===== config.mk =====
export PLATFORM = asap7
export DESIGN_NAME = sat_sub_accumulator_flat
export DESIGN_NICKNAME = d
export VERILOG_FILES = /design/src/rtl/sat_arith_pkg.sv /design/src/rtl/sat_sub_accumulator_if.sv /design/src/rtl/adder.sv /design/src/rtl/subtractor.sv /design/src/rtl/sat_sub_accumulator.sv /design/src/flat_wrapper.sv
export SDC_FILE = /design/constraint.sdc
export NUM_CORES = 1
export LEC_CHECK = 0
export BUFFER_PORTS_ARGS = -buffer_cell BUFx2_ASAP7_75t_R
export CORE_MARGIN = 1
export CORE_UTILIZATION = 57
export CORNER = TC
export DETAILED_ROUTE_END_ITERATION = 6
export GPL_ROUTABILITY_DRIVEN = 0
export PLACE_DENSITY = 0.81
export REMOVE_ABC_BUFFERS = 1
export SYNTH_ARGS = -nofsm -noshare
export SYNTH_HDL_FRONTEND = slang
export SYNTH_SLANG_ARGS = --single-unit
export TNS_END_PERCENT = 1

===== constraint.sdc =====
# times in ps, capacitances in fF
create_clock -name clk_i -period 550 [get_ports clk_i]
set_input_delay 165 -clock clk_i [delete_from_list [all_inputs] [get_ports clk_i]]
set_output_delay 165 -clock clk_i [all_outputs]
set_load 2 [all_outputs]

===== src/rtl/sat_arith_pkg.sv =====
// Shared saturating-arithmetic definitions for the signed datapath.
//   DATAW_DEFAULT : default two's-complement datapath width
//   sat_max/min   : largest/smallest representable value for a given width
//   sat_clamp     : fold a DATAW_DEFAULT+1 bit result into DATAW_DEFAULT bits plus a clamp flag
package sat_arith_pkg;

    localparam int unsigned DATAW_DEFAULT = 8;

    typedef struct packed {
        logic                            sat;
        logic signed [DATAW_DEFAULT-1:0] val;
    } sat_res_t;

    function automatic int sat_max(input int unsigned width);
        return (1 << (width - 1)) - 1;
    endfunction

    function automatic int sat_min(input int unsigned width);
        return -(1 << (width - 1));
    endfunction

    // Overflow iff the two top bits of the widened result disagree; the sign bit of the
    // widened result then tells which rail to clamp to.
    function automatic sat_res_t sat_clamp(input logic signed [DATAW_DEFAULT:0] x);
        sat_res_t r;
        r.sat = x[DATAW_DEFAULT] ^ x[DATAW_DEFAULT-1];
        r.val = x[DATAW_DEFAULT-1:0];
        if (r.sat) begin
            r.val = x[DATAW_DEFAULT] ? DATAW_DEFAULT'(sat_min(DATAW_DEFAULT))
                                     : DATAW_DEFAULT'(sat_max(DATAW_DEFAULT));
        end
        return r;
    endfunction

endpackage


===== src/rtl/sat_sub_accumulator_if.sv =====
// Operand/result stream bundle for sat_sub_accumulator.
// Signal names carry the direction as seen from the accumulator.
//   in_valid_i/in_ready_o, dataa_i, datab_i, last_i : operand stream
//   out_valid_o/out_ready_i, diff_o, acc_o, last_o, sat_o : result stream
// slave  : accumulator side
// master : producer/consumer side
interface sat_sub_accumulator_if
    import sat_arith_pkg::*;
#(
    parameter int unsigned DATAW = DATAW_DEFAULT
) ();

    logic                    in_valid_i;
    logic                    in_ready_o;
    logic signed [DATAW-1:0] dataa_i;
    logic signed [DATAW-1:0] datab_i;
    logic                    last_i;
    logic                    out_valid_o;
    logic                    out_ready_i;
    logic signed [DATAW-1:0] diff_o;
    logic signed [DATAW-1:0] acc_o;
    logic                    last_o;
    logic                    sat_o;

    modport slave (
        input  in_valid_i, dataa_i, datab_i, last_i, out_ready_i,
        output in_ready_o, out_valid_o, diff_o, acc_o, last_o, sat_o
    );

    modport master (
        output in_valid_i, dataa_i, datab_i, last_i, out_ready_i,
        input  in_ready_o, out_valid_o, diff_o, acc_o, last_o, sat_o
    );

endinterface


===== src/rtl/adder.sv =====
// Combinational saturating signed adder.
//   dataa_i, datab_i : signed addends
//   sum_o            : sat(a + b)
//   sat_o            : result was clamped
module adder
    import sat_arith_pkg::*;
#(
    parameter int unsigned DATAW = DATAW_DEFAULT
) (
    input  logic signed [DATAW-1:0] dataa_i,
    input  logic signed [DATAW-1:0] datab_i,
    output logic signed [DATAW-1:0] sum_o,
    output logic                    sat_o
);

    localparam logic signed [DATAW-1:0] SatMax = DATAW'(sat_max(DATAW));
    localparam logic signed [DATAW-1:0] SatMin = DATAW'(sat_min(DATAW));

    logic signed [DATAW:0] wide;

    always_comb begin
        wide  = {dataa_i[DATAW-1], dataa_i} + {datab_i[DATAW-1], datab_i};
        sat_o = wide[DATAW] ^ wide[DATAW-1];
        sum_o = wide[DATAW-1:0];
        if (sat_o) begin
            sum_o = wide[DATAW] ? SatMin : SatMax;
        end
    end

endmodule


===== src/rtl/subtractor.sv =====
// Combinational saturating signed subtractor, counterpart of adder.
//   dataa_i : signed minuend
//   datab_i : signed subtrahend
//   diff_o  : sat(a - b)
//   sat_o   : result was clamped
module subtractor
    import sat_arith_pkg::*;
#(
    parameter int unsigned DATAW = DATAW_DEFAULT
) (
    input  logic signed [DATAW-1:0] dataa_i,
    input  logic signed [DATAW-1:0] datab_i,
    output logic signed [DATAW-1:0] diff_o,
    output logic                    sat_o
);

    localparam logic signed [DATAW-1:0] SatMax = DATAW'(sat_max(DATAW));
    localparam logic signed [DATAW-1:0] SatMin = DATAW'(sat_min(DATAW));

    logic signed [DATAW:0] wide;

    always_comb begin
        wide   = {dataa_i[DATAW-1], dataa_i} - {datab_i[DATAW-1], datab_i};
        sat_o  = wide[DATAW] ^ wide[DATAW-1];
        diff_o = wide[DATAW-1:0];
        if (sat_o) begin
            diff_o = wide[DATAW] ? SatMin : SatMax;
        end
    end

endmodule


===== src/rtl/sat_sub_accumulator.sv =====
// Two-stage valid/ready saturating subtract-accumulate pipeline.
//   clk_i  : clock, all state on rising edge
//   rst_ni : synchronous active-low reset
//   bus    : operand stream in (a, b, last) and result stream out
//            (diff = sat(a-b), acc = running saturated group sum, last echo, sat flag)
// S1 holds the saturated difference; S2 holds the element's final result. The running
// accumulator advances only when an element moves S1 -> S2 and clears after a last element.
module sat_sub_accumulator
    import sat_arith_pkg::*;
#(
    parameter int unsigned DATAW = DATAW_DEFAULT
) (
    input logic                 clk_i,
    input logic                 rst_ni,
    sat_sub_accumulator_if.slave bus
);

    logic                    s1_valid_q, s1_valid_d;
    logic signed [DATAW-1:0] s1_diff_q, s1_diff_d;
    logic                    s1_sat_q, s1_sat_d;
    logic                    s1_last_q, s1_last_d;

    logic                    s2_valid_q, s2_valid_d;
    logic signed [DATAW-1:0] s2_diff_q, s2_diff_d;
    logic signed [DATAW-1:0] s2_acc_q, s2_acc_d;
    logic                    s2_sat_q, s2_sat_d;
    logic                    s2_last_q, s2_last_d;

    logic signed [DATAW-1:0] acc_q, acc_d;

    logic signed [DATAW-1:0] sub_diff;
    logic                    sub_sat;
    logic signed [DATAW-1:0] acc_next;
    logic                    acc_sat;

    logic s2_adv, s1_adv, in_ready, in_fire, s1_fire;

    subtractor #(
        .DATAW(DATAW)
    ) u_subtractor (
        .dataa_i(bus.dataa_i),
        .datab_i(bus.datab_i),
        .diff_o (sub_diff),
        .sat_o  (sub_sat)
    );

    adder #(
        .DATAW(DATAW)
    ) u_adder (
        .dataa_i(acc_q),
        .datab_i(s1_diff_q),
        .sum_o  (acc_next),
        .sat_o  (acc_sat)
    );

    always_comb begin
        s2_adv   = !s2_valid_q | bus.out_ready_i;
        s1_adv   = !s1_valid_q | s2_adv;
        // Held low during reset so nothing is accepted into a pipeline being cleared.
        in_ready = rst_ni & s1_adv;
        in_fire  = bus.in_valid_i & in_ready;
        s1_fire  = s1_valid_q & s2_adv;

        s1_valid_d = s1_valid_q;
        s1_diff_d  = s1_diff_q;
        s1_sat_d   = s1_sat_q;
        s1_last_d  = s1_last_q;
        s2_valid_d = s2_valid_q;
        s2_diff_d  = s2_diff_q;
        s2_acc_d   = s2_acc_q;
        s2_sat_d   = s2_sat_q;
        s2_last_d  = s2_last_q;
        acc_d      = acc_q;

        // A stage that may advance either refills or empties; data only loads on transfer.
        if (s1_adv) begin
            s1_valid_d = in_fire;
        end
        if (in_fire) begin
            s1_diff_d = sub_diff;
            s1_sat_d  = sub_sat;
            s1_last_d = bus.last_i;
        end

        if (s2_adv) begin
            s2_valid_d = s1_valid_q;
        end
        if (s1_fire) begin
            s2_diff_d = s1_diff_q;
            s2_acc_d  = acc_next;
            s2_sat_d  = s1_sat_q | acc_sat;
            s2_last_d = s1_last_q;
            acc_d     = s1_last_q ? '0 : acc_next;
        end
    end

    always_ff @(posedge clk_i) begin
        if (!rst_ni) begin
            s1_valid_q <= 1'b0;
            s1_diff_q  <= '0;
            s1_sat_q   <= 1'b0;
            s1_last_q  <= 1'b0;
            s2_valid_q <= 1'b0;
            s2_diff_q  <= '0;
            s2_acc_q   <= '0;
            s2_sat_q   <= 1'b0;
            s2_last_q  <= 1'b0;
            acc_q      <= '0;
        end else begin
            s1_valid_q <= s1_valid_d;
            s1_diff_q  <= s1_diff_d;
            s1_sat_q   <= s1_sat_d;
            s1_last_q  <= s1_last_d;
            s2_valid_q <= s2_valid_d;
            s2_diff_q  <= s2_diff_d;
            s2_acc_q   <= s2_acc_d;
            s2_sat_q   <= s2_sat_d;
            s2_last_q  <= s2_last_d;
            acc_q      <= acc_d;
        end
    end

    assign bus.in_ready_o  = in_ready;
    assign bus.out_valid_o = s2_valid_q;
    assign bus.diff_o      = s2_diff_q;
    assign bus.acc_o       = s2_acc_q;
    assign bus.last_o      = s2_last_q;
    assign bus.sat_o       = s2_sat_q;

endmodule


===== src/flat_wrapper.sv =====
// flat-port wrapper written by rule: the top's interface ports become plain ports
module sat_sub_accumulator_flat import sat_arith_pkg::*;
#(
    parameter int unsigned DATAW = DATAW_DEFAULT
)
  (clk_i, rst_ni, bus_in_valid_i, bus_dataa_i, bus_datab_i, bus_last_i, bus_out_ready_i, bus_in_ready_o, bus_out_valid_o, bus_diff_o, bus_acc_o, bus_last_o, bus_sat_o);
  sat_sub_accumulator_if #(.DATAW(DATAW)) bus_i ();
  input logic clk_i;
  input logic rst_ni;
  input wire logic [$bits(bus_i.in_valid_i)-1:0] bus_in_valid_i;
  input wire logic [$bits(bus_i.dataa_i)-1:0] bus_dataa_i;
  input wire logic [$bits(bus_i.datab_i)-1:0] bus_datab_i;
  input wire logic [$bits(bus_i.last_i)-1:0] bus_last_i;
  input wire logic [$bits(bus_i.out_ready_i)-1:0] bus_out_ready_i;
  output wire logic [$bits(bus_i.in_ready_o)-1:0] bus_in_ready_o;
  output wire logic [$bits(bus_i.out_valid_o)-1:0] bus_out_valid_o;
  output wire logic [$bits(bus_i.diff_o)-1:0] bus_diff_o;
  output wire logic [$bits(bus_i.acc_o)-1:0] bus_acc_o;
  output wire logic [$bits(bus_i.last_o)-1:0] bus_last_o;
  output wire logic [$bits(bus_i.sat_o)-1:0] bus_sat_o;
  assign bus_i.in_valid_i = bus_in_valid_i;
  assign bus_i.dataa_i = bus_dataa_i;
  assign bus_i.datab_i = bus_datab_i;
  assign bus_i.last_i = bus_last_i;
  assign bus_i.out_ready_i = bus_out_ready_i;
  assign bus_in_ready_o = bus_i.in_ready_o;
  assign bus_out_valid_o = bus_i.out_valid_o;
  assign bus_diff_o = bus_i.diff_o;
  assign bus_acc_o = bus_i.acc_o;
  assign bus_last_o = bus_i.last_o;
  assign bus_sat_o = bus_i.sat_o;
  sat_sub_accumulator #(.DATAW(DATAW)) u_core (.clk_i(clk_i), .rst_ni(rst_ni), .bus(bus_i));
endmodule

===== asap7_excerpts/config.mk =====
# Some lines of asap7/config.mk
# A value set with ?= is a default, which the design's own settings replace.
export DONT_USE_CELLS          = *x1p*_ASAP7* *xp*_ASAP7*
export DONT_USE_CELLS          += SDF* ICG*
export MIN_ROUTING_LAYER       ?= M2
export MIN_CLK_ROUTING_LAYER   ?= M4
export MAX_ROUTING_LAYER       ?= M7

===== asap7_excerpts/tech.lef =====
# Some lines of asap7/lef/asap7_tech_1x_201209.lef
LAYER M2
  TYPE ROUTING ;
  DIRECTION HORIZONTAL ;
  WIDTH 0.018 ;
  PITCH 0.045 0.036 ;
END M2
LAYER M3
  TYPE ROUTING ;
  DIRECTION VERTICAL ;
  PITCH 0.036 ;
  WIDTH 0.018 ;
END M3
LAYER M4
  TYPE ROUTING ;
  DIRECTION HORIZONTAL ;
  PITCH 0.048 ;
  WIDTH 0.024 ;
END M4
LAYER M5
  TYPE ROUTING ;
  DIRECTION VERTICAL ;
  PITCH 0.048 ;
  WIDTH 0.024 ;
END M5
LAYER M6
  TYPE ROUTING ;
  DIRECTION HORIZONTAL ;
  PITCH 0.064 ;
  WIDTH 0.032 ;
END M6
LAYER M7
  TYPE ROUTING ;
  DIRECTION VERTICAL ;
  PITCH 0.064 ;
  WIDTH 0.032 ;
  TYPE ROUTING ;
  DIRECTION VERTICAL ;
END M7
# Some lines of asap7/lef/asap7sc7p5t_28_R_1x_220121a.lef
SITE asap7sc7p5t
  CLASS CORE ;
  SIZE 0.054 BY 0.270 ;
END asap7sc7p5t

===== asap7_excerpts/setRC.tcl =====
# Some lines of asap7/setRC.tcl
# kohm/um and fF/um, for estimates until the routed wires are extracted.
set_layer_rc -layer M2 -resistance 4.62311E-02 -capacitance 1.84542E-01
set_layer_rc -layer M3 -resistance 3.63251E-02 -capacitance 1.53955E-01
set_layer_rc -layer M4 -resistance 2.03083E-02 -capacitance 1.89434E-01
set_layer_rc -layer M5 -resistance 1.93005E-02 -capacitance 1.71593E-01
set_layer_rc -layer M6 -resistance 1.18619E-02 -capacitance 1.76146E-01
set_layer_rc -layer M7 -resistance 1.25311E-02 -capacitance 1.47030E-01
set_wire_rc -signal -resistance 3.23151E-02 -capacitance 1.73323E-01
set_wire_rc -clock -resistance 5.13971E-02 -capacitance 1.44549E-01

===== asap7_excerpts/cells.lib =====
/* An excerpt, not the whole library; the values are those that the flow read. Cells: for some kinds
   of gate, the type with the most instances after synthesis of the first run. Some cells of the
   worst setup path after layout of the first run are included. Delay tables are given for some arcs
   of that path. Of an arc's conditions, only those that set its delay on the path are kept. Units
   and nominal conditions, the same in each file, are given once. Other cells, attributes and tables
   are omitted. */
/* asap7/lib/NLDM/asap7sc7p5t_INVBUF_RVT_TT_nldm_220122.lib.gz */
library (asap7sc7p5t_INVBUF_RVT_TT_nldm_211120) {
  delay_model : table_lookup;
  capacitive_load_unit (1,ff);
  leakage_power_unit : "1pW";
  time_unit : "1ps";
  voltage_unit : "1V";
  nom_temperature : 25;
  nom_voltage : 0.7;
  operating_conditions (PVT_0P7V_25C) {
    process : 1;
    temperature : 25;
    voltage : 0.7;
  }
  cell (INVx1_ASAP7_75t_R) {
    area : 0.04374;
    leakage_power () {
      value : 51.1588;
    }
    pin (Y) {
      direction : output;
      function : "!A";
    }
    pin (A) {
      direction : input;
      capacitance : 0.619928;
    }
  }
}
/* asap7/lib/NLDM/asap7sc7p5t_OA_RVT_TT_nldm_211120.lib.gz */
library (asap7sc7p5t_OA_RVT_TT_nldm_211120) {
  lu_table_template (delay_template_7x7_x1) {
    variable_1 : input_net_transition;
    variable_2 : total_output_net_capacitance;
  }
  cell (OA211x2_ASAP7_75t_R) {
    area : 0.11664;
    leakage_power () {
      value : 158.446;
    }
    pin (Y) {
      direction : output;
      function : "(A1 * B * C) + (A2 * B * C)";
    }
    pin (A1) {
      direction : input;
      capacitance : 0.488092;
    }
    pin (A2) {
      direction : input;
      capacitance : 0.516908;
    }
    pin (B) {
      direction : input;
      capacitance : 0.393812;
    }
    pin (C) {
      direction : input;
      capacitance : 0.404454;
    }
  }
  cell (OA222x2_ASAP7_75t_R) {
    area : 0.17496;
    pin (Y) {
      direction : output;
      function : "(A1 * B1 * C1) + (A1 * B1 * C2) + (A1 * B2 * C1) + (A1 * B2 * C2) + (A2 * B1 * C1) + (A2 * B1 * C2) + (A2 * B2 * C1) + (A2 * B2 * C2)";
      timing () {
        related_pin : "C1";
        timing_sense : positive_unate;
        timing_type : combinational;
        when : "(!A1 * A2 * !B1 * B2 * !C2)";
        cell_fall (delay_template_7x7_x1) {
          index_1 ("5, 10, 20, 40, 80, 160, 320");
          index_2 ("1.44, 2.88, 5.76, 11.52, 23.04, 46.08, 92.16");
          values ( \
            "31.5189, 35.6064, 42.0988, 52.9279, 72.5238, 110.285, 185.282", \
            "32.9894, 37.0752, 43.5665, 54.4136, 73.9932, 111.756, 186.753", \
            "36.1013, 40.1798, 46.6696, 57.5238, 77.1018, 114.869, 189.87", \
            "42.8894, 46.9545, 53.4361, 64.3023, 83.8878, 121.661, 196.662", \
            "54.2165, 58.4579, 65.1195, 76.1121, 95.7502, 133.553, 208.46", \
            "69.8549, 74.5042, 81.5915, 92.9009, 112.838, 150.822, 225.848", \
            "91.2186, 96.4736, 104.311, 116.351, 136.668, 174.618, 249.73" \
          );
        }
      }
    }
    pin (A1) {
      direction : input;
      capacitance : 0.589071;
    }
    pin (A2) {
      direction : input;
      capacitance : 0.54543;
    }
    pin (B1) {
      direction : input;
      capacitance : 0.544597;
    }
    pin (B2) {
      direction : input;
      capacitance : 0.498912;
    }
    pin (C1) {
      direction : input;
      capacitance : 0.548482;
    }
    pin (C2) {
      direction : input;
      capacitance : 0.515187;
    }
  }
}
/* asap7/lib/NLDM/asap7sc7p5t_SEQ_RVT_TT_nldm_220123.lib */
library (asap7sc7p5t_SEQ_RVT_TT_nldm_220123) {
  cell (DFFHQNx1_ASAP7_75t_R) {
    area : 0.2916;
    leakage_power () {
      value : 229.737;
    }
    pin (QN) {
      direction : output;
      function : "IQN";
    }
    pin (CLK) {
      direction : input;
      capacitance : 0.474736;
    }
    pin (D) {
      direction : input;
      capacitance : 0.558822;
    }
    ff (IQN,IQNN) {
      clocked_on : "CLK";
      next_state : "!D";
    }
  }
}
/* asap7/lib/NLDM/asap7sc7p5t_SIMPLE_RVT_TT_nldm_211120.lib.gz */
library (asap7sc7p5t_SIMPLE_RVT_TT_nldm_211120) {
  lu_table_template (delay_template_7x7_x1) {
    variable_1 : input_net_transition;
    variable_2 : total_output_net_capacitance;
  }
  cell (AND2x2_ASAP7_75t_R) {
    area : 0.08748;
    leakage_power () {
      value : 149.786;
    }
    pin (Y) {
      direction : output;
      function : "(A * B)";
    }
    pin (A) {
      direction : input;
      capacitance : 0.483326;
    }
    pin (B) {
      direction : input;
      capacitance : 0.526322;
    }
  }
  cell (MAJx2_ASAP7_75t_R) {
    area : 0.13122;
    leakage_power () {
      value : 196.641;
    }
    pin (Y) {
      direction : output;
      function : "(A * B) + (A * C) + (B * C)";
      timing () {
        related_pin : "C";
        timing_sense : positive_unate;
        timing_type : combinational;
        when : "(!A * B)";
        cell_fall (delay_template_7x7_x1) {
          index_1 ("5, 10, 20, 40, 80, 160, 320");
          index_2 ("1.44, 2.88, 5.76, 11.52, 23.04, 46.08, 92.16");
          values ( \
            "27.1026, 30.654, 36.5086, 46.7065, 65.8418, 103.434, 178.365", \
            "28.7274, 32.2831, 38.1369, 48.3379, 67.4714, 105.066, 179.999", \
            "31.6061, 35.1627, 41.0159, 51.2183, 70.3566, 107.958, 182.889", \
            "36.8218, 40.3671, 46.2383, 56.4334, 75.5673, 113.171, 188.101", \
            "44.6411, 48.3506, 54.463, 64.8294, 84.0649, 121.66, 196.604", \
            "55.4399, 59.5234, 65.8787, 76.5576, 95.9765, 133.694, 208.677", \
            "70.453, 75.0153, 81.9651, 93.1067, 112.764, 150.518, 225.639" \
          );
        }
      }
    }
    pin (A) {
      direction : input;
      capacitance : 0.597618;
    }
    pin (B) {
      direction : input;
      capacitance : 1.12771;
    }
    pin (C) {
      direction : input;
      capacitance : 0.95901;
    }
  }
  cell (NAND2x1_ASAP7_75t_R) {
    area : 0.08748;
    pin (Y) {
      direction : output;
      function : "(!A) + (!B)";
      timing () {
        related_pin : "B";
        timing_sense : negative_unate;
        timing_type : combinational;
        cell_rise (delay_template_7x7_x1) {
          index_1 ("5, 10, 20, 40, 80, 160, 320");
          index_2 ("0.72, 1.44, 2.88, 5.76, 11.52, 23.04, 46.08");
          values ( \
            "8.419, 11.4826, 17.3441, 28.825, 51.5979, 97.0323, 187.847", \
            "10.162, 13.1686, 19.0423, 30.5922, 53.3917, 98.8044, 189.635", \
            "13.3084, 16.7799, 22.6515, 34.1504, 57.0868, 102.469, 193.251", \
            "17.7759, 22.5123, 29.8862, 41.8162, 64.6018, 110.272, 200.694", \
            "24.1527, 30.6965, 40.686, 55.8825, 79.3889, 124.63, 215.237", \
            "33.4962, 42.2914, 56.0224, 77.1194, 108.249, 155.287, 246.146", \
            "47.5216, 58.9688, 78.0247, 106.629, 149.89, 212.137, 307.112" \
          );
        }
      }
    }
    pin (A) {
      direction : input;
      capacitance : 0.990183;
    }
    pin (B) {
      direction : input;
      capacitance : 0.990331;
    }
  }
}

==> The excerpt's cells in the synthesized netlist of the first run <==
{ "synth_cells_by_type": {"columns": ["cell_type", "n", "total_area_um2"], "rows": [
  ["INVx1", 48, 2.100],
  ["DFFHQNx1", 38, 11.081],
  ["OA211x2", 22, 2.566],
  ["MAJx2", 17, 2.231],
  ["AND2x2", 15, 1.312],
  ["NAND2x1", 8, 0.700],
  ["OA222x2", 1, 0.175],
  ["other types (25)", 120, 14.070],
  ["all cells", 269, 34.234]
]} }

==> Cell delays on the worst setup path of the routed design of the first run <==
With extracted wires. A load is pins plus wire; the timer also models wire resistance, so a delay can differ from the table's value at that load.
{ "layout_launch": {"path_type": "reg-to-reg", "launch_clock_arrival_ps": 53.5} }
{ "layout_arcs": {"columns": ["cell_type", "arc", "edge_in_out", "wire_delay_in_ps", "in_slew_ps", "load_fF", "arc_delay_ps", "out_arrival_ps"], "rows": [
  ["DFFHQNx1", "CLK -> QN", "rise -> fall", 0.0, 35.5, 5.24, 78.2, 131.8],
  ["OA222x2", "C1 -> Y", "fall -> fall", 0.5, 52.1, 1.89, 47.5, 179.7],
  ["OR5x1", "D -> Y", "fall -> fall", 0.2, 15.9, 0.58, 46.1, 226.1],
  ["AND3x1", "B -> Y", "fall -> fall", 0.0, 15.0, 2.63, 24.7, 250.8],
  ["MAJx2", "C -> Y", "fall -> fall", 0.1, 21.5, 1.49, 32.1, 283.0],
  ["MAJx2", "C -> Y", "fall -> fall", 0.2, 13.4, 0.86, 28.3, 311.4],
  ["INVx1", "A -> Y", "fall -> rise", 0.1, 10.5, 1.57, 12.3, 323.8],
  ["FAx1", "CI -> SN", "rise -> fall", 0.1, 17.0, 3.07, 84.0, 407.9],
  ["NAND2x1", "B -> Y", "fall -> rise", 0.2, 93.1, 4.19, 50.4, 458.5],
  ["AND2x2", "B -> Y", "rise -> rise", 0.5, 60.8, 1.97, 34.0, 493.0],
  ["OA21x2", "B -> Y", "rise -> rise", 0.2, 15.6, 1.14, 23.4, 516.6],
  ["AO22x1", "B1 -> Y", "rise -> rise", 0.1, 11.8, 0.65, 21.6, 538.3],
  ["AND2x2", "B -> Y", "rise -> rise", 0.0, 12.4, 0.64, 19.8, 558.1]
]} }
{ "layout_capture": {"t_arrival_ps": 558.1, "required_ps": 596.8, "setup_slack_ps": 38.7} }

==> qor.txt, run 1 <==
Post-synth design cell area: 34.2 um^2
Die Wd: 9.75 um
Number of synthesis warnings: 1
Ports: 41
Combinational Power Share: 34.1%
Final setup violation count: 0
Post-route worst setup slack: 38.7 ps
Clock latency on the worst-skew pair: 54 ps
Clock Power Share: 21.7%
Worst-margin pin slew: 164 ps
FP Rows: 28
Die area: 95.0 um^2
Hold WC Path Type: reg -> reg
DRC: 0
P&R area growth vs syn: 14.3%
Clock Sinks: 38
Chip Height: 9.75 um
Leak: 33.2 nW
Switching pwr: 0.0674 mW
Post-route setup TNS: 0 ps
Final Core Density: 67.0%
Final WL: 581 um
CTS max path bufs: 2
Largest net degree at the start of global routing: 33
Sequential power share: 44.2%
Vias in the first global route: 2309
CTS tree: built
Num CTS Buffers: 5
Inserted Diodes: 0
Crit Path Class: reg -> reg
Crit path from: u_core.acc_q[2]$_SDFFE_PN0P_
Pwr/cell area: 5740 mW/mm^2
Distinct cells, synth: 32
Crit start category: register
Clock period minus worst slack: 511 ps
Clock-pin slew on the worst setup and hold paths: 36 ps
Critical path peak fanout: 6
CTS H-tree lvls: 2
All-Layer GR Usage: 7.78%
IO buf count: 40
Initial Utilization: 58.6%
Max-Cap Viols: 0
Final Hold Vio Count: 0
Internal Pwr Total: 0.157 mW
CP arrival: 558 ps
Avg WL per Cell: 1.58 um
DP HPWL: 463 um
Crit end category: register
Clock root buffer: BUFx2
Share of cells above drive strength 1: 49.0%
Place WS: -17.4 ps
Postcts setup bufs: 0
Post-synthesis register bit count: 38
Rel. slew slack: 48.8%
Prevailing post-synth register cell: DFFHQNx1
Worst VDD drop: 1.33 mV
Layout Nets: 336
RSZ-0062 raised after global routing: false
Global-route wire length before repair: 991 um
Switching Share: 30.0%
Remaining Overflow, GRT: 0
Critical R2R Launch: u_core.acc_q[2]$_SDFFE_PN0P_
Share of the yosys chip area belonging to registers: 32.4%
Hold Startpoint: u_core.s1_sat_q$_SDFFE_PN0P_
Required time worst endpoint: 597 ps
Final worst-path cycle share: 93.0%
Clock Skew: 5.60 ps
Via-to-Cell Ratio: 6.40
Via Count: 2356
Ys async rst share: 0%
DRT Pass-1 Iters: 4
Core box area: 58.4 um^2
Iter 0 DRT Violations: 74
Syn_area_per_cell: 0.127 um^2
PostCTS Resize Cnt: 0
Cells after synthesis: 269
Pins Over Slew Limit: 0
Fillers: 341
Status: complete, no violations
Post-CTS Hold Buffers: 0
Highest clock rate: 1960 MHz
Post-route ant nets: 0
-- power by group through the flow --
stage / Clock (mW) / Sequential [mW] / Combinational, mW
floorplan: 0 / 0.102 / 0.0615
global placement: 0 / 0.103 / 0.0759
detailed placement: 0 / 0.103 / 0.0767
CTS: 0.0489 / 0.0990 / 0.0769
global route: 0.0511 / 0.0995 / 0.0799
finish: 0.0488 / 0.0991 / 0.0765
-- cells by family after synthesis --
family,synth area share [%]
DFF,32.4
buffers and inverters,9.41
AOI/OAI and AO/OA,21.6
xor gates and xnor gates,11.3
adders and majority gates,8.90
and+or+nand+nor,16.4
-- synth_stat cells (all sizes together), types with 4 or more instances --
cell	n	share of area [%]
OR3	13	3.3
AO22	6	2.3
FA	4	2.4
INV	48	6.1
AO21	11	2.8
OA21	10	3.0
NAND2	8	2.0
DFFHQN	38	32
BUF	13	3.3
MAJ	17	6.5
OA211	22	7.5
AND2	15	3.8
XNOR2	15	7.1
XOR2	9	4.2
AND3	8	2.0
OR2	6	1.5
NOR2	9	2.3
-- cells in the final DEF (no fill, tap or decap), drive strengths merged --
cell,synthesis,final
INV,48,48
OR4,1,1
OR2,6,6
OR3,13,13
OA22,1,1
XNOR2,15,15
MAJ,17,17
FA,4,4
AO32,1,1
DFFHQN,38,38
AND4,1,1
OA221,2,2
AO211,1,1
OA222,1,1
OA21,10,10
BUF,13,56
XOR2,9,9
OA211,22,22
AO221,2,2
AO21,11,11
AND2,15,15
OAI21,2,2
OR5,2,2
AOI211,1,1
AND3,8,8
AOI21,2,2
AO22,6,6
NOR2,9,9
NAND2,8,8
-- flip-flops by register name, summed over array words and instances (netlist names), 8 cells and up --
| name | cells |
|---|---|
| u_core.s1_diff_q | 8 |
| u_core.acc_q | 8 |
| u_core.bus.diff_o | 8 |
| u_core.bus.acc_o | 8 |
-- through the flow --
| step | instance area (um^2) | power [mW] | std cells | hold WS, ps |
|---|---|---|---|---|
| global route | 39.1 | 0.230 | 368 | 63.7 |
| CTS | 39.1 | 0.225 | 368 | 60.8 |
| global placement | 38.4 | 0.178 | 360 | 62.2 |
| floorplan | 33.1 | 0.163 | 256 | 60.4 |
| detailed placement | 38.4 | 0.179 | 360 | 61.7 |
| finish | 39.1 | 0.224 | 368 | 61.0 |
-- final cells by class --
cell class,instances,area (um^2),area share (%)
Timing Repair Buffer,48,3.62,9.24
Clock buffer,8,0.758,1.94
Tap cell,56,1.63,4.17
Inverter,48,2.10,5.37
Sequential cell,38,11.1,28.3
Multi-Input combinational cell,170,19.9,51.0
-- path summary, 6_finish.rpt --
check                                       to  slack, ps  depth (start not counted)
hold reg to reg   u_core.s1_sat_q$_SDFFE_PN0P_         61                          2
setup / recovery  u_core.acc_q[2]$_SDFFE_PN0P_         39                         12
setup reg to reg  u_core.acc_q[2]$_SDFFE_PN0P_         39                         12
hold / removal    u_core.s1_sat_q$_SDFFE_PN0P_         61                          2
-- worst max-delay path: stages, from the launching register on --
cell and delay [ps]:
DFFHQNx1 78, OA222x2 48, OR5x1 46, AND3x1 25, MAJx2 32, MAJx2 28
INVx1 12, FAx1 84, NAND2x1 50, AND2x2 34, OA21x2 23, AO22x1 22
AND2x2 20
-- per-layer routing --
metal	wire, um	vias up	global-route usage [%]
M7	0	-	0
M6	0	0	0
M5	20	0	2.59
M4	39	27	2.45
M3	292	96	16.6
M2	228	1260	15.9
M1	-	973	-
Power figures use the tool's default switching activity.
==> inputs of run 2 (changes only) <==
- RECOVER_POWER: unset -> 50
==> run 2 against run 1 <==
  * Maximum frequency is 0.11% higher
  * Setup slack gained 0.55 ps
  * Flip-flop and latch count is the same
  * Clock power about the same
  * Sequential share of layout area hardly changed
  * Combinational power about the same
  * Non-clock buffer count unchanged
  * Largest cell class unchanged
==> qor.txt, run 2 (same netlist as run 1, synthesis figures left out) <==
Avg WL per Cell: 1.58 um (about the same)
Final worst-path cycle share: 92.9% (was 93.0%)
Clock Sinks: 38 (unchanged)
Share of cells above drive strength 1: 49.0% (unchanged)
Clock period minus worst slack: 511 ps (about the same)
Bufs and invs on worst path: 1 (unchanged)
All-Layer GR Usage: 7.78% (unchanged)
Clock-pin slew on the worst setup and hold paths: 36 ps (about the same)
Layout Nets: 336 (unchanged)
Post-route cell area: 39.1 um^2 (about the same)
DRC: 0 (unchanged)
Chip Height: 9.75 um (unchanged)
Final Hold Vio Count: 0 (unchanged)
P&R area growth vs syn: 14.2% (was 14.3%)
PostCTS Resize Cnt: 0 (unchanged)
Via Count: 2387 (was 2356)
DRT Pass-1 Iters: 4 (unchanged)
Num CTS Buffers: 5 (unchanged)
Post-route ant nets: 0 (unchanged)
CTS tree: built (unchanged)
Max-Cap Viols: 0 (unchanged)
Via-to-Cell Ratio: 6.49 (was 6.40)
Worst-margin pin slew: 164 ps (about the same)
Crit-path max cell delay: 83 ps (was 84 ps)
Final Core Density: 67.0% (about the same)
Clock Skew: 5.90 ps (was 5.60 ps)
Inserted Diodes: 0 (unchanged)
Die Wd: 9.75 um (unchanged)
Post-route worst setup slack: 39.2 ps (was 38.7 ps)
Clock Power Share: 21.8% (was 21.7%)
WHS: 61.0 ps (about the same)
Global-route wire length before repair: 991 um (unchanged)
CP arrival: 557 ps (was 558 ps)
Register Area: 11.1 um^2 (unchanged)
Area after DPL: 38.4 um^2 (unchanged)
DP HPWL: 463 um (unchanged)
IO buf count: 40 (unchanged)
Post-CTS Hold Buffers: 0 (unchanged)
Multi-input logic area: 19.9 um^2 (unchanged)
Post-route setup TNS: 0 ps (unchanged)
Critical path peak fanout: 6 (unchanged)
Initial Utilization: 58.6% (unchanged)
Largest net degree at the start of global routing: 33 (unchanged)
RSZ-0062 raised after global routing: false (unchanged)
Crit end category: register (unchanged)
Ports: 41 (unchanged)
Pwr/cell area: 5740 mW/mm^2 (about the same)
Crit path cell chain: OA211x2, OR5x1, AND3x1, MAJx2, MAJx2, INVx1, FAx1, NAND2x1, AND2x2, OA21x2, AO22x1, AND2x2 (was OA222x2, OR5x1, AND3x1, MAJx2, MAJx2, INVx1, FAx1, NAND2x1, AND2x2, OA21x2, AO22x1, AND2x2)
Required time worst endpoint: 596 ps (was 597 ps)
Final setup violation count: 0 (unchanged)
Combinational Power Share: 34.1% (about the same)
Pins Over Slew Limit: 0 (unchanged)
Leak: 33.1 nW (was 33.2 nW)
Clock root buffer: BUFx2 (unchanged)
Crit start category: register (unchanged)
Final WL: 582 um (was 581 um)
Highest clock rate: 1960 MHz (about the same)
Fillers: 341 (unchanged)
CTS max path bufs: 2 (unchanged)
Rel. slew slack: 48.8% (about the same)
Family with the most delay on the worst path: simple AND/OR/NAND/NOR gates (unchanged)
Hold WC Path Type: reg -> reg (unchanged)
Die area: 95.0 um^2 (unchanged)
Iter 0 DRT Violations: 73 (was 74)
Status: complete, no violations (unchanged)
Remaining Overflow, GRT: 0 (unchanged)
Switching pwr: 0.0674 mW (about the same)
Internal Pwr Total: 0.157 mW (about the same)
Clock latency on the worst-skew pair: 54 ps (about the same)
Crit Path Class: reg -> reg (unchanged)
FP Rows: 28 (unchanged)
Switching Share: 30.1% (was 30.0%)
Place WS: -17.4 ps (unchanged)
Core box area: 58.4 um^2 (unchanged)
Postcts setup bufs: 0 (unchanged)
Crit-path slowest cell: FAx1 (unchanged)
Sequential power share: 44.2% (about the same)
Commonest cells after routing, fill and taps aside: INVx1 (48), BUFx2 (48), DFFHQNx1 (38) (was INVx1 (48), BUFx2 (46), DFFHQNx1 (38))
Worst VDD drop: 1.33 mV (about the same)
CTS H-tree lvls: 2 (unchanged)
Vias in the first global route: 2309 (unchanged)
## run 2: changes by cell type in the layout (fill, tap and decap cells not counted)
cell and delta:
BUFx2 +2, BUFx3 -2
## run 2: area by class of cell
cell class	count	area share (%)
Multi-Input combinational cell	170	51.0
Sequential cell	38	28.3
Timing Repair Buffer	48	9.18
Inverter	48	5.37
Tap cell	56	4.18
Clock buffer	8	1.94
## run 2: layer usage
metal  global-route usage (%)  wire length (um)
M6                          0                 0
M5                       2.59                20
M4                       2.45                43
M3                       16.6               294
M2                       15.9               223
M7                          0                 0
## run 2: power by group through the flow
stage | clock network, mW | logic (mW) | registers (mW)
after floorplan | 0 | 0.0615 | 0.102
after global placement | 0 | 0.0759 | 0.103
after detailed placement | 0 | 0.0767 | 0.103
after CTS | 0.0489 | 0.0769 | 0.0990
after global routing | 0.0511 | 0.0798 | 0.0995
final | 0.0488 | 0.0764 | 0.0991
## run 2: final timing paths
kind / startpoint / end / slack, ps / cells after the start
worst max-delay path: u_core.acc_q[2]$_SDFFE_PN0P_ / u_core.acc_q[2]$_SDFFE_PN0P_ / 39 / 12
worst min-delay path: u_core.s1_sat_q$_SDFFE_PN0P_ / u_core.s1_sat_q$_SDFFE_PN0P_ / 61 / 2
worst max register to register: u_core.acc_q[2]$_SDFFE_PN0P_ / u_core.acc_q[2]$_SDFFE_PN0P_ / 39 / 12
worst min register to register: u_core.s1_sat_q$_SDFFE_PN0P_ / u_core.s1_sat_q$_SDFFE_PN0P_ / 61 / 2
## run 2: tightest hold or removal path: stages, from the launching register on
cell,delay (ps)
DFFHQNx1,55
OR3x1,18
OAI21x1,7
## run 2: through the flow
| stage | power [mW] | std cells |
|---|---|---|
| finish | 0.224 | 368 |
| global route | 0.230 | 368 |
| CTS | 0.225 | 368 |
| detailed placement | 0.179 | 360 |
| global placement | 0.178 | 360 |
| floorplan | 0.163 | 256 |
==> inputs of run 3 (changes only) <==
- BUFFER_PORTS_ARGS: -buffer_cell BUFx2_ASAP7_75t_R -> unset
- CORE_UTILIZATION: 57 -> 63
- DONT_BUFFER_PORTS: unset -> 1
==> run 3 against run 2 <==
  * Wire length is 6.9% lower
  * Largest power group unchanged
  * Flip-flop and latch count stayed put
  * Sequential share of layout area is 2.6 points higher
  * Final cell count is 13% lower
  * Via count is 6.8% lower
  * Global-route usage is 0.086 points higher
  * Utilization is 0.16 points lower
  * Non-clock buffer count is 44 lower
  * Total power is 4.3% lower
  * Highest routed layer unchanged
  * Worst hold slack better by 0.76 ps
  * Clock power is 1% lower
==> qor.txt, run 3 (same netlist as run 1, synthesis figures left out) <==
Share of cells above drive strength 1: 40.7% (was 49.0%)
DRC: 0 (unchanged)
Via-to-Cell Ratio: 6.91 (was 6.49)
Pwr/cell area: 6000 mW/mm^2 (was 5740 mW/mm^2)
Remaining Overflow, GRT: 0 (unchanged)
CTS H-tree lvls: 2 (unchanged)
Required time worst endpoint: 600 ps (was 596 ps)
Placed Cells: 314 (was 360)
Clock latency on the worst-skew pair: 53 ps (was 54 ps)
Commonest cells after routing, fill and taps aside: INVx1 (48), DFFHQNx1 (38), OA211x2 (22) (was INVx1 (48), BUFx2 (48), DFFHQNx1 (38))
Rel. slew slack: 46.5% (was 48.8%)
Place WS: -10.2 ps (was -17.4 ps)
Max-Cap Viols: 0 (unchanged)
CTS max path bufs: 2 (unchanged)
Worst-margin pin slew: 171 ps (was 164 ps)
Hold WC Path Type: reg -> reg (unchanged)
Crit start category: register (unchanged)
Clock Sinks: 38 (unchanged)
Ports: 41 (unchanged)
Non-Filler Instances: 322 (was 368)
Final Hold Vio Count: 0 (unchanged)
Clock Skew: 5.65 ps (was 5.90 ps)
CTS tree: built (unchanged)
Status: complete, no violations (unchanged)
Highest clock rate: 1980 MHz (was 1960 MHz)
Post-CTS Hold Buffers: 0 (unchanged)
Largest net degree at the start of global routing: 34 (was 33)
Num CTS Buffers: 5 (unchanged)
FP Rows: 27 (was 28)
Multi-input logic area: 19.9 um^2 (unchanged)
Register Area: 11.1 um^2 (unchanged)
Inserted Diodes: 0 (unchanged)
Die area: 87.8 um^2 (was 95.0 um^2)
Postcts setup bufs: 0 (unchanged)
Post-route setup TNS: 0 ps (unchanged)
Crit end category: register (unchanged)
Worst VDD drop: 1.33 mV (about the same)
DP HPWL: 422 um (was 463 um)
Post-route ant nets: 0 (unchanged)
Post-route worst setup slack: 45.4 ps (was 39.2 ps)
Global-route wire length before repair: 906 um (was 991 um)
Initial Utilization: 63.9% (was 58.6%)
Die Wd: 9.37 um (was 9.75 um)
Via Count: 2225 (was 2387)
Final setup violation count: 0 (unchanged)
Crit Path Class: reg -> reg (unchanged)
All-Layer GR Usage: 7.87% (was 7.78%)
Leak: 29.3 nW (was 33.1 nW)
Pins Over Slew Limit: 0 (unchanged)
DRT Pass-1 Iters: 4 (unchanged)
Clock period minus worst slack: 505 ps (was 511 ps)
Layout Nets: 292 (was 336)
P&R area growth vs syn: 4.47% (was 14.2%)
Chip Height: 9.37 um (was 9.75 um)
Clock root buffer: BUFx2 (unchanged)
Avg WL per Cell: 1.68 um (was 1.58 um)
PostCTS Resize Cnt: 0 (unchanged)
Final worst-path cycle share: 91.8% (was 92.9%)
Vias in the first global route: 2066 (was 2309)
Most common cell after layout, fill and taps aside: INVx1
Tot Pwr: 0.215 mW (was 0.224 mW)
WHS: 61.7 ps (was 61.0 ps)
Fillers: 288 (was 341)
Final WL: 542 um (was 582 um)
RSZ-0062 raised after global routing: false (unchanged)
Clock-pin slew on the worst setup and hold paths: 36 ps (about the same)
CP arrival: 555 ps (was 557 ps)
Critical path peak fanout: 6 (unchanged)
IO buf count: 0 (was 40)
Iter 0 DRT Violations: 58 (was 73)
Core box area: 53.5 um^2 (was 58.4 um^2)
-- run 3: cell count changes in the layout (fill, tap and decap cells not counted) --
cell	change
BUFx2	-40
BUFx3	-4
-- run 3: through the flow --
step,cell area (um^2),utilization [%]
3_3_place_gp,35.0,65.4
2_1_floorplan,33.1,-
6_report,35.8,66.8
5_1_grt,35.8,66.8
3_5_place_dp,35.0,65.4
4_1_cts,35.8,66.9
-- run 3: metal layers --
| metal | wire [um] | GRT usage (%) |
|---|---|---|
| M5 | 24 | 2.21 |
| M7 | 0 | 0 |
| M4 | 50 | 3.10 |
| M3 | 271 | 16.7 |
| M2 | 195 | 16.0 |
| M6 | 0 | 0 |
-- run 3: power by group --
group / internal (mW) / switching [mW]
Clock: 0.0219 / 0.0263
Combinational: 0.0378 / 0.0295
Sequential: 0.0921 / 0.00700
-- run 3: layout make-up --
| class | instances | area share, % |
|---|---|---|
| Sequential cell | 38 | 31.0 |
| Clock buffer | 8 | 2.12 |
| Multi-Input combinational cell | 170 | 55.7 |
| Tap cell | 54 | 4.40 |
| Timing Repair Buffer | 4 | 0.897 |
| Inverter | 48 | 5.87 |
-- run 3: final timing paths --
check / start / end / slack, ps / cells past startpoint
max: u_core.acc_q[2]$_SDFFE_PN0P_ / u_core.acc_q[6]$_SDFFE_PN0P_ / 45 / 12
max reg2reg: u_core.acc_q[2]$_SDFFE_PN0P_ / u_core.acc_q[6]$_SDFFE_PN0P_ / 45 / 12
min reg2reg: u_core.s1_sat_q$_SDFFE_PN0P_ / u_core.s1_sat_q$_SDFFE_PN0P_ / 62 / 2
min: u_core.s1_sat_q$_SDFFE_PN0P_ / u_core.s1_sat_q$_SDFFE_PN0P_ / 62 / 2
-- run 3: worst max-delay path, stage by stage (launching register included) --
cell      delay [ps]
DFFHQNx1          77
OA211x2           47
OR5x1             47
AND3x1            25
MAJx2             31
MAJx2             27
INVx1             12
FAx1              76
BUFx3             32
NOR2x1            23
OR3x1             39
AO21x1            26
OA211x2           37
